**config.mk**
```make
export PLATFORM = asap7
export DESIGN_NAME = mux_extension_stage
export DESIGN_NICKNAME = d
export VERILOG_FILES = /design/src/rtl/mux_extension_pkg.sv /design/src/rtl/mux2_w.sv /design/src/rtl/mux_extension_stage.sv
export SDC_FILE = /design/constraint.sdc
export NUM_CORES = 1
export LEC_CHECK = 0
export BUFFER_PORTS_ARGS = -buffer_cell BUFx4_ASAP7_75t_R
export CAP_MARGIN = 20
export CORE_MARGIN = 1.5
export CORE_UTILIZATION = 40
export CORNER = BC
export CTS_BUF_LIST = BUFx8_ASAP7_75t_R
export DETAILED_ROUTE_END_ITERATION = 8
export PLACE_DENSITY_LB_ADDON = 0.1
export SLEW_MARGIN = 20
export SYNTH_ARGS = -nofsm -noshare
export SYNTH_HDL_FRONTEND = slang
export SYNTH_HIERARCHICAL = 1
export SYNTH_MINIMUM_KEEP_SIZE = 0
export SYNTH_SLANG_ARGS = --single-unit
```
**constraint.sdc**
```tcl
# times in ps, capacitances in fF
create_clock -name clk -period 112 [get_ports clk]
set_input_delay 22.4 -clock clk [delete_from_list [all_inputs] [get_ports clk]]
set_output_delay 22.4 -clock clk [all_outputs]
set_load 2 [all_outputs]
```
**src/rtl/mux_extension_pkg.sv**
```systemverilog
// -----------------------------------------------------------------------------
// mux_extension_pkg
// Shared definitions for the ALU second-operand select stage.
//   DATA_W    : default datapath width
//   SEL_RS1   : ALUSrc encoding selecting the register operand
//   SEL_EXT   : ALUSrc encoding selecting the sign-extended immediate
//   operand_t : one datapath operand
// -----------------------------------------------------------------------------
package mux_extension_pkg;

    localparam int unsigned DATA_W = 32;

    localparam logic SEL_RS1 = 1'b0;
    localparam logic SEL_EXT = 1'b1;

    typedef logic [DATA_W-1:0] operand_t;

endpackage : mux_extension_pkg

```
**src/rtl/mux2_w.sv**
```systemverilog
// -----------------------------------------------------------------------------
// mux2_w
// Parameterised combinational 2:1 multiplexer.
//   WIDTH : data width
//   a     : in,  WIDTH - selected when sel == SEL_RS1
//   b     : in,  WIDTH - selected when sel == SEL_EXT
//   sel   : in,  1     - select
//   y     : out, WIDTH - selected data, all bits unmodified
// -----------------------------------------------------------------------------
module mux2_w
    import mux_extension_pkg::*;
#(
    parameter int unsigned WIDTH = DATA_W
) (
    input  logic [WIDTH-1:0] a,
    input  logic [WIDTH-1:0] b,
    input  logic             sel,
    output logic [WIDTH-1:0] y
);

    // An unknown select resolves to the a input, matching hardware that
    // decodes only the SEL_EXT pattern.
    always_comb begin
        y = a;
        if (sel == SEL_EXT) begin
            y = b;
        end
    end

endmodule : mux2_w

```
**src/rtl/mux_extension_stage.sv**
```systemverilog
// -----------------------------------------------------------------------------
// mux_extension_stage
// ALU second-operand select: picks the sign-extended immediate or the register
// operand and presents it to the ALU through one pipeline register with
// valid/stall control.
//
// Build option: define MUX_EXTENSION_COMB_EN to remove the register stage;
// outputs then follow the inputs combinationally and clk/rst/stall are unused.
//
// Ports:
//   clk             : in,  1     - rising-edge clock
//   rst             : in,  1     - asynchronous, active-high reset
//   stall           : in,  1     - hold all pipeline registers
//   in_valid        : in,  1     - inputs carry a live operand
//   extension_signo : in,  WIDTH - sign-extended immediate
//   RS1             : in,  WIDTH - register operand
//   ALUSrc          : in,  1     - 1 selects extension_signo, 0 selects RS1
//   out_mux_exte    : out, WIDTH - selected operand
//   out_valid       : out, 1     - out_mux_exte is live
//   out_sel         : out, 1     - ALUSrc value that produced out_mux_exte
// -----------------------------------------------------------------------------
module mux_extension_stage
    import mux_extension_pkg::*;
#(
    parameter int unsigned WIDTH = DATA_W
) (
    input  logic             clk,
    input  logic             rst,
    input  logic             stall,
    input  logic             in_valid,
    input  logic [WIDTH-1:0] extension_signo,
    input  logic [WIDTH-1:0] RS1,
    input  logic             ALUSrc,
    output logic [WIDTH-1:0] out_mux_exte,
    output logic             out_valid,
    output logic             out_sel
);

    logic [WIDTH-1:0] mux;
    logic             sel_norm;

    mux2_w #(
        .WIDTH(WIDTH)
    ) u_mux (
        .a  (RS1),
        .b  (extension_signo),
        .sel(ALUSrc),
        .y  (mux)
    );

    // Unknown ALUSrc is recorded as SEL_RS1 so out_sel agrees with the data.
    always_comb begin
        sel_norm = SEL_RS1;
        if (ALUSrc == SEL_EXT) begin
            sel_norm = SEL_EXT;
        end
    end

    always_comb begin
        if (in_valid) begin
            assert (!$isunknown(ALUSrc))
                else $error("ALUSrc unknown while in_valid is high");
        end
    end

`ifdef MUX_EXTENSION_COMB_EN

    assign out_mux_exte = mux;
    assign out_valid    = in_valid;
    assign out_sel      = sel_norm;

`else

    logic [WIDTH-1:0] data_q, data_d;
    logic             valid_q, valid_d;
    logic             sel_q, sel_d;

    // Data and select only load on a live operand so bubbles leave them
    // untouched; valid drops on a bubble.
    always_comb begin
        data_d  = data_q;
        valid_d = valid_q;
        sel_d   = sel_q;
        if (!stall) begin
            valid_d = in_valid;
            if (in_valid) begin
                data_d = mux;
                sel_d  = sel_norm;
            end
        end
    end

    always_ff @(posedge clk or posedge rst) begin
        if (rst) begin
            data_q  <= '0;
            valid_q <= 1'b0;
            sel_q   <= SEL_RS1;
        end else begin
            data_q  <= data_d;
            valid_q <= valid_d;
            sel_q   <= sel_d;
        end
    end

    assign out_mux_exte = data_q;
    assign out_valid    = valid_q;
    assign out_sel      = sel_q;

`endif

endmodule : mux_extension_stage

```
# After elaboration in Yosys (flattened, before gate mapping)
# Index checks and enable logic that the tools add are counted.
[word_totals]
inputBits = 69
rom_bits = 0
reg_bits = 34
latchBits = 0
ram_bits = 0
n_memories = 0
out_inout_bits = 34
wordCells = 7
[classes]
order_cmp = 0
bitwise = 1
muxes = 2
n_eq_ne = 0
n_mul = 0
div_mod_pow = 0
shifts = 0
add_sub_neg = 0
reduce_logical = 1
[op_table]
columns = ["cell", "n"]
rows = [
  ["2-to-1 mux 32 bit", 1],
  ["AND reduction 2 bit", 1],
  ["2-to-1 mux 1 bit", 1],
  ["NOT 1 bit", 1],
]

# Logic depth before layout (Yosys ltp)
# Gate-level depths: netlist of the first run.
[logic_depth]
word_depth = 2
ltp_mapped = 5
mapped_depth_nobuf = 4

# Cells and area by module
# Netlist of the first run, hierarchy kept.
[modules_own_cells]
columns = ["mod", "area_each_um2", "seq_area_each_um2", "n_inst", "cells_per_inst"]
rows = [
  ["mux_extension_stage", 22.234, 12.889, 1, 149],
  ["mux2_w", 6.882, 0.000, 1, 71],
]

# Worst setup path before layout of the first run
# No wires, ideal clock.
[synth_path]
kind = "in2reg"
startpoint = "in ALUSrc"
endpoint = "reg data_q[25] (netlist: out_mux_exte[25])"
setup_slack_ps = 9.0
required_time_ps = 97.3
cell_stages = 5
setup_time_ps = 14.7
n_path_buf = 1
t_arrival_ps = 88.3
cell_sequence = "INVx2 BUFx4f AO21x2 OR3x1 OA21x2"
[synth_between]
elab_chain_len = 1
[synth_rtl]
columns = ["element", "line", "rtl"]
rows = [
  ["from (decl)", "mux_extension_stage.sv:33", "input logic ALUSrc,"],
  ["2-to-1 mux 32 bit", "mux2_w.sv:25", "if (sel == SEL_EXT) begin"],
  ["via mux[25]", "mux_extension_stage.sv:39", "logic [WIDTH-1:0] mux;"],
  ["to (signal assigned)", "mux_extension_stage.sv:99", "data_q <= data_d;"],
  ["to (decl)", "mux_extension_stage.sv:74", "logic [WIDTH-1:0] data_q, data_d;"],
]
# The timed path passes the listed nets, and every way through them passes these cells.
# A chain may end at the register's enable or synchronous reset.

# Worst setup path after layout of the first run
[layout_path]
startpoint = "reg data_q[30] (netlist: out_mux_exte[30])"
endpoint = "out out_mux_exte[30]"
[layout_rtl]
columns = ["element", "line", "rtl"]
rows = [
  ["to (decl)", "mux_extension_stage.sv:34", "output logic [WIDTH-1:0] out_mux_exte,"],
]
# No word-level cell between the ends.

==> key figures, run 1 <==
Routing
  – Detailed Routing Iterations Pass 1: 4
  – Via-per-instance ratio: 5.69
  – Wirelength per Cell: 1.69 um
  – DRC: 0
  – Via total after detailed routing: 2,491
  – Remaining antenna violation count after routing: 0
  – Iteration-0 DRC count of the detailed router: 27
  – Final Routed Wirelength: 741 um

Global route
  – Largest net degree at the start of global routing: 35
  – Wire length of the first global-routing pass: 1170 um
  – Via count of the first global-routing pass: 2,497
  – Total routing usage reported by global routing: 0.0685
  – Grt total ovfl: 0

CTS
  – Clock Latency Late Sink: 36 ps
  – Number of H-tree levels: 2
  – CTS Sinks: 34
  – Total clock buffers created by CTS: 5
  – Clock slew at the register clock pins of the worst setup and hold paths: 11 ps
  – CTS root buffer: BUFx8_ASAP7_75t_R
  – Largest buffer count on any clock path: 2
  – Number of buffers inserted by hold repair at cts: 0
  – CTS tree: done

Layout
  – Area added between synthesis and finish: 57.0%
  – Leading cell types in the layout, fill and taps excluded: BUFx4_ASAP7_75t_R, INVx1_ASAP7_75t_R, DFFASRHQNx1_ASAP7_75t_R, TIEHIx1_ASAP7_75t_R
  – Proportion of layout cells with a drive suffix above 1: 0.630
  – Final standard cell area without fillers: 45.7 um^2
  – Layout Nets: 444
  – Most common cell after layout, fill and taps aside: BUFx4_ASAP7_75t_R
  – # fillers: 406
  – Number of diodes: 0

Logic synthesis
  – Cell area after technology mapping: 29.1 um^2
  – Number of flip-flops and latches in the synthesized netlist: 34
  – Average footprint of a synthesized cell: 0.132 um^2
  – Number of distinct standard cells referenced by the synthesized netlist: 14
  – Yosys warns: 33
  – Fraction of the yosys area taken by sequential cells: 0.443
  – Cells after synthesis: 220

Timing
  – RSZ-0062 raised after global routing: yes
  – Achievable frequency: 7980 MHz
  – Final Worst Setup Slack: -13.4 ps
  – Final number of max-transition violations: 0
  – Period utilization: 1.12
  – Final worst path period need: 125 ps
  – Hold Violations, Final: 0
  – Skew final: 0 ps
  – Finish-stage setup viols: 34
  – Total Neg Setup Slack: -371 ps
  – Normalized max-slew margin: 0.841
  – Worst slew pin tran: 50.7 ps

Floorplan
  – I/O Pins: 103
  – Core area: 71.0 um^2
  – Horizontal die dimension: 11.5 um
  – Starting density of the core: 0.410
  – Vertical die dimension: 11.5 um
  – Die footprint: 133 um^2
  – Number of standard-cell rows in the floorplan: 31

Setup path
  – CP endpoint kind: output port
  – Endpoint of the worst register-to-register path: out_mux_exte[24]$_DFFE_PP0P_
  – Worst endpoint required time: 90 ps
  – Worst Path Class, Setup: reg2out
  – Beginning of the worst register-to-register path: out_mux_exte[24]$_DFFE_PP0P_
  – Nature of the critical path startpoint: flop
  – Top fanout value on the critical path: 2
  – Arrival time of data at the critical path endpoint: 103 ps
  – R2R Setup Slk: 9 ps
  – Path depth of the worst reg2reg path: 4

Worst hold path
  – Worst min-delay path class: in2async

Pwr
  – Leakage dissipation: 26.9 nW
  – Maximum resistive drop on vdd: 0.00887 V
  – Power per cell area: 32,900 mW/mm^2

Placement
  – Number of port buffers: 102
  – Final GP Congestion: 0.533
  – Post-Place Cell Area: 42.9 um^2
  – DPL Wire Length: 585 um

Status
  – Violated checks: setup timing
  – Status: complete, but fails checks

Flow run
  – Reported max-cap violation count: 0
[routing by layer]
layer  routed length, um  up-vias  global-route usage
M7                     0        -                   0
M5                    75        0              0.0433
M1                     -      980                   -
M4                    83       71              0.0398
M2                   264     1279               0.135
M6                     0        0                   0
M3                   318      161               0.123
[cells in the mapped netlist]
| cell type | number | area share |
|---|---|---|
| AND2x2_ASAP7_75t_R | 32 | 0.096 |
| AO21x1_ASAP7_75t_R | 3 | 0.0090 |
| AO21x2_ASAP7_75t_R | 30 | 0.11 |
| BUFx3_ASAP7_75t_R | 3 | 0.0090 |
| BUFx4f_ASAP7_75t_R | 6 | 0.024 |
| BUFx6f_ASAP7_75t_R | 7 | 0.035 |
| DFFASRHQNx1_ASAP7_75t_R | 34 | 0.44 |
| INVx1_ASAP7_75t_R | 35 | 0.053 |
| INVx2_ASAP7_75t_R | 1 | 0.0020 |
| INVx4_ASAP7_75t_R | 1 | 0.0030 |
| NOR2x2_ASAP7_75t_R | 1 | 0.0050 |
| OA21x2_ASAP7_75t_R | 33 | 0.12 |
| OR3x1_ASAP7_75t_R | 33 | 0.099 |
| TIEHIx1_ASAP7_75t_R | 1 | 0.0015 |
[worst max-delay path, stage by stage, from the launching register on]
cell                     delay, ps
DFFASRHQNx1_ASAP7_75t_R         40
INVx1_ASAP7_75t_R               12
BUFx4f_ASAP7_75t_R              15
[where the power goes]
group	switching, mW	internal (mW)
sequential	0.0197	0.483
combinational	0.227	0.367
clock	0.160	0.246
total	0.407	1.10
[worst max path at each step]
stage / startpoint / to / slack [ps] / cells after the start
after floorplan: ALUSrc / out_mux_exte[25]$_DFFE_PP0P_ / 9 / 5
after global placement: ALUSrc / out_mux_exte[18]$_DFFE_PP0P_ / -23 / 6
after detailed placement: ALUSrc / out_mux_exte[12]$_DFFE_PP0P_ / -22 / 6
after CTS: out_mux_exte[30]$_DFFE_PP0P_ / out_mux_exte[30] / -14 / 2
after global routing: out_mux_exte[30]$_DFFE_PP0P_ / out_mux_exte[30] / -17 / 2
final: out_mux_exte[30]$_DFFE_PP0P_ / out_mux_exte[30] / -13 / 2
[registers in the layout (all words and copies together) (netlist names)]
| name | flops |
|---|---|
| out_mux_exte | 32 |
| out_sel | 1 |
| out_valid | 1 |
[per-stage QoR]
step	power (mW)	cells	worst slack (ps)	hold slack, ps	utilization
6_report	1.50	438	-13.4	9.05	0.644
5_1_grt	1.55	438	-17.5	10.7	0.644
4_1_cts	1.50	434	-14.1	11.6	0.639
3_5_place_dp	1.05	417	-22.0	47.6	0.604
3_3_place_gp	1.05	417	-22.8	46.8	0.604
2_1_floorplan	0.818	253	9.03	40.4	-
[logic make-up (layout without fill, tap and decap cells)]
kind of cell / count (synthesis) / count (layout) / synth area share
AO/OA/AOI/OAI: 66 / 66 / 0.230
other: 1 / 34 / 0.00150
buffers and inverters: 53 / 176 / 0.126
AND/OR/NAND/NOR: 66 / 66 / 0.200
flip-flops: 34 / 34 / 0.443
[repair_timing]
item | CTS | global route
endpoints found under the setup margin | 34 | 34
resized for setup | 34 | 2
setup buffers | 9 | 4
[cell type report]
cell class | instances | area, um^2 | area share
timing repair buffer | 131 | 14.2 | 0.310
sequential | 34 | 12.9 | 0.282
multi-input combinational | 132 | 12.5 | 0.274
tap | 62 | 1.81 | 0.0395
inverter | 37 | 1.69 | 0.0370
tie | 34 | 1.49 | 0.0325
clock buffer | 6 | 1.05 | 0.0230
clock inverter | 2 | 0.102 | 0.00223
(Power assumes the default switching activity.)
==> inputs of run 2 (changes only) <==
--- a/config.mk
+++ b/config.mk
@@ -19,3 +19,4 @@
 export SYNTH_HIERARCHICAL = 1
 export SYNTH_MINIMUM_KEEP_SIZE = 0
 export SYNTH_SLANG_ARGS = --single-unit
+export TNS_END_PERCENT = 10
==> run 2 against run 1 <==
Net effect: the flow still finishes with violations (setup timing); total power shrank 1.1%; flip-flop and latch count is the same; clock power is essentially flat; clock skew unchanged; sequential share of layout area up 0.27 points; cell area is 0.96% lower; global-route usage about the same; count of clock-buffer cells in the layout unchanged; core utilization is 0.62 points lower; critical endpoint unchanged; highest routed layer unchanged.
==> key figures, run 2 (synthesized netlist as in run 1, its figures left out) <==
Status
  – Status: complete, but fails checks
  – Violated checks: setup timing

Layout
  – Area added between synthesis and finish: 55.5%
  – Proportion of layout cells with a drive suffix above 1: 0.625
  – Layout Nets: 439
  – # fillers: 402
  – Largest register FFs: 32
  – Most common cell after layout, fill and taps aside: BUFx4_ASAP7_75t_R
  – Leading cell types in the layout, fill and taps excluded: BUFx4_ASAP7_75t_R, INVx1_ASAP7_75t_R, DFFASRHQNx1_ASAP7_75t_R, TIEHIx1_ASAP7_75t_R
  – Number of diodes: 0

Pwr
  – Power per cell area: 32,800 mW/mm^2
  – Maximum resistive drop on vdd: 0.00888 V
  – Leakage dissipation: 26.5 nW
  – Total power consumption of the routed design: 1.49 mW

Global route
  – Total routing usage reported by global routing: 0.0683
  – Wire length of the first global-routing pass: 1170 um
  – Largest net degree at the start of global routing: 35
  – Via count of the first global-routing pass: 2,492
  – Grt total ovfl: 0

Timing
  – RSZ-0062 raised after global routing: yes
  – Normalized max-slew margin: 0.842
  – Period utilization: 1.12
  – Hold Violations, Final: 0
  – Final Worst Setup Slack: -13.4 ps
  – Achievable frequency: 7980 MHz
  – Finish-stage setup viols: 34
  – Skew final: 0 ps
  – Final worst path period need: 125 ps
  – Worst Hold Slack: 9.05 ps
  – Final number of max-transition violations: 0
  – Worst slew pin tran: 50.7 ps

Routing
  – Wirelength per Cell: 1.69 um
  – Highest layer used for signal routing: M5
  – Routed length on M2: 263 um
  – DRC: 0
  – M4 layer wire length in the routed design: 81 um
  – Remaining antenna violation count after routing: 0
  – M3 Wirelength: 312 um
  – Via total after detailed routing: 2,470
  – Iteration-0 DRC count of the detailed router: 24
  – Final Routed Wirelength: 733 um
  – Detailed Routing Iterations Pass 1: 4
  – Via-per-instance ratio: 5.70

CTS
  – CTS tree: done
  – Total clock buffers created by CTS: 5
  – CTS root buffer: BUFx8_ASAP7_75t_R
  – Clock slew at the register clock pins of the worst setup and hold paths: 11 ps
  – Largest buffer count on any clock path: 2
  – Number of buffers inserted by hold repair at cts: 0
  – Number of H-tree levels: 2
  – CTS Sinks: 34
  – Clock Latency Late Sink: 36 ps

Floorplan
  – Vertical die dimension: 11.5 um
  – Starting density of the core: 0.410
  – Core area: 71.0 um^2
  – Die footprint: 133 um^2
  – Horizontal die dimension: 11.5 um
  – Number of standard-cell rows in the floorplan: 31
  – I/O Pins: 103

Setup path
  – Endpoint of the worst register-to-register path: out_mux_exte[17]$_DFFE_PP0P_
  – Nature of the critical path startpoint: flop
  – Beginning of the worst register-to-register path: out_mux_exte[17]$_DFFE_PP0P_
  – CP endpoint kind: output port
  – R2R Setup Slk: 20 ps
  – Path depth of the worst reg2reg path: 3
  – Top fanout value on the critical path: 2
  – Worst Path Class, Setup: reg2out
  – Arrival time of data at the critical path endpoint: 103 ps
  – Worst endpoint required time: 90 ps

Placement
  – Final GP Congestion: 0.533
  – Number of port buffers: 102
  – DPL Wire Length: 585 um

Flow run
  – Reported max-cap violation count: 0

Worst hold path
  – Worst min-delay path class: in2async
## run 2: changes by cell type in the layout (fill, tap and decap cells not counted), sizes merged
cell and delta:
BUF -5
## run 2: layout make-up
cell class | instances | area [um^2] | share of cell area
Clock inverter | 2 | 0.102 | 0.00225
Multi-Input combinational cell | 132 | 12.5 | 0.277
Tie cell | 34 | 1.49 | 0.0328
Tap cell | 62 | 1.81 | 0.0399
Sequential cell | 34 | 12.9 | 0.285
Timing Repair Buffer | 126 | 13.7 | 0.303
Clock buffer | 6 | 1.05 | 0.0232
Inverter | 37 | 1.69 | 0.0373
## run 2: how the worst max path moves through the flow
| stage | to | cells after the start | slack (ps) | start |
|---|---|---|---|---|
| final | out_mux_exte[30] | 2 | -13 | out_mux_exte[30]$_DFFE_PP0P_ |
| after global routing | out_mux_exte[30] | 2 | -17 | out_mux_exte[30]$_DFFE_PP0P_ |
| after CTS | out_mux_exte[30] | 2 | -14 | out_mux_exte[30]$_DFFE_PP0P_ |
| after detailed placement | out_mux_exte[12]$_DFFE_PP0P_ | 6 | -22 | ALUSrc |
| after global placement | out_mux_exte[18]$_DFFE_PP0P_ | 6 | -23 | ALUSrc |
| after floorplan | out_mux_exte[25]$_DFFE_PP0P_ | 5 | 9 | ALUSrc |
## run 2: critical path, cell delays in order, from the launching register on
cell	delay (ps)
DFFASRHQNx1_ASAP7_75t_R	40
INVx1_ASAP7_75t_R	12
BUFx4f_ASAP7_75t_R	15
## run 2: per-layer routing
| layer | vias to the layer above | track usage |
|---|---|---|
| M7 | - | 0 |
| M6 | 0 | 0 |
| M5 | 0 | 0.0433 |
| M4 | 71 | 0.0398 |
| M3 | 154 | 0.122 |
| M2 | 1275 | 0.134 |
| M1 | 970 | - |
## run 2: timing repair
action                     in CTS  in global routing
setup endpoints to repair      34                 34
gates resized for setup        34                  2
cloned                          0                  0
setup buffers                   8                  0
## run 2: metrics by stage
step	cell area (um^2)	utilization	instances	TNS, ps	setup WS, ps
after detailed placement	42.9	0.604	417	-656	-22.0
after floorplan	30.6	-	253	0	9.03
final	45.3	0.638	433	-370	-13.4
after CTS	45.2	0.638	433	-392	-14.1
after global routing	45.3	0.638	433	-485	-17.5
after global placement	42.9	0.604	417	-654	-22.8
## run 2: where the power goes
part           leakage [nW]  switching (mW)  total [mW]  internal [mW]
Sequential             4.14          0.0197       0.503          0.483
Combinational          21.4           0.223       0.579          0.355
Clock                 0.962           0.160       0.406          0.246
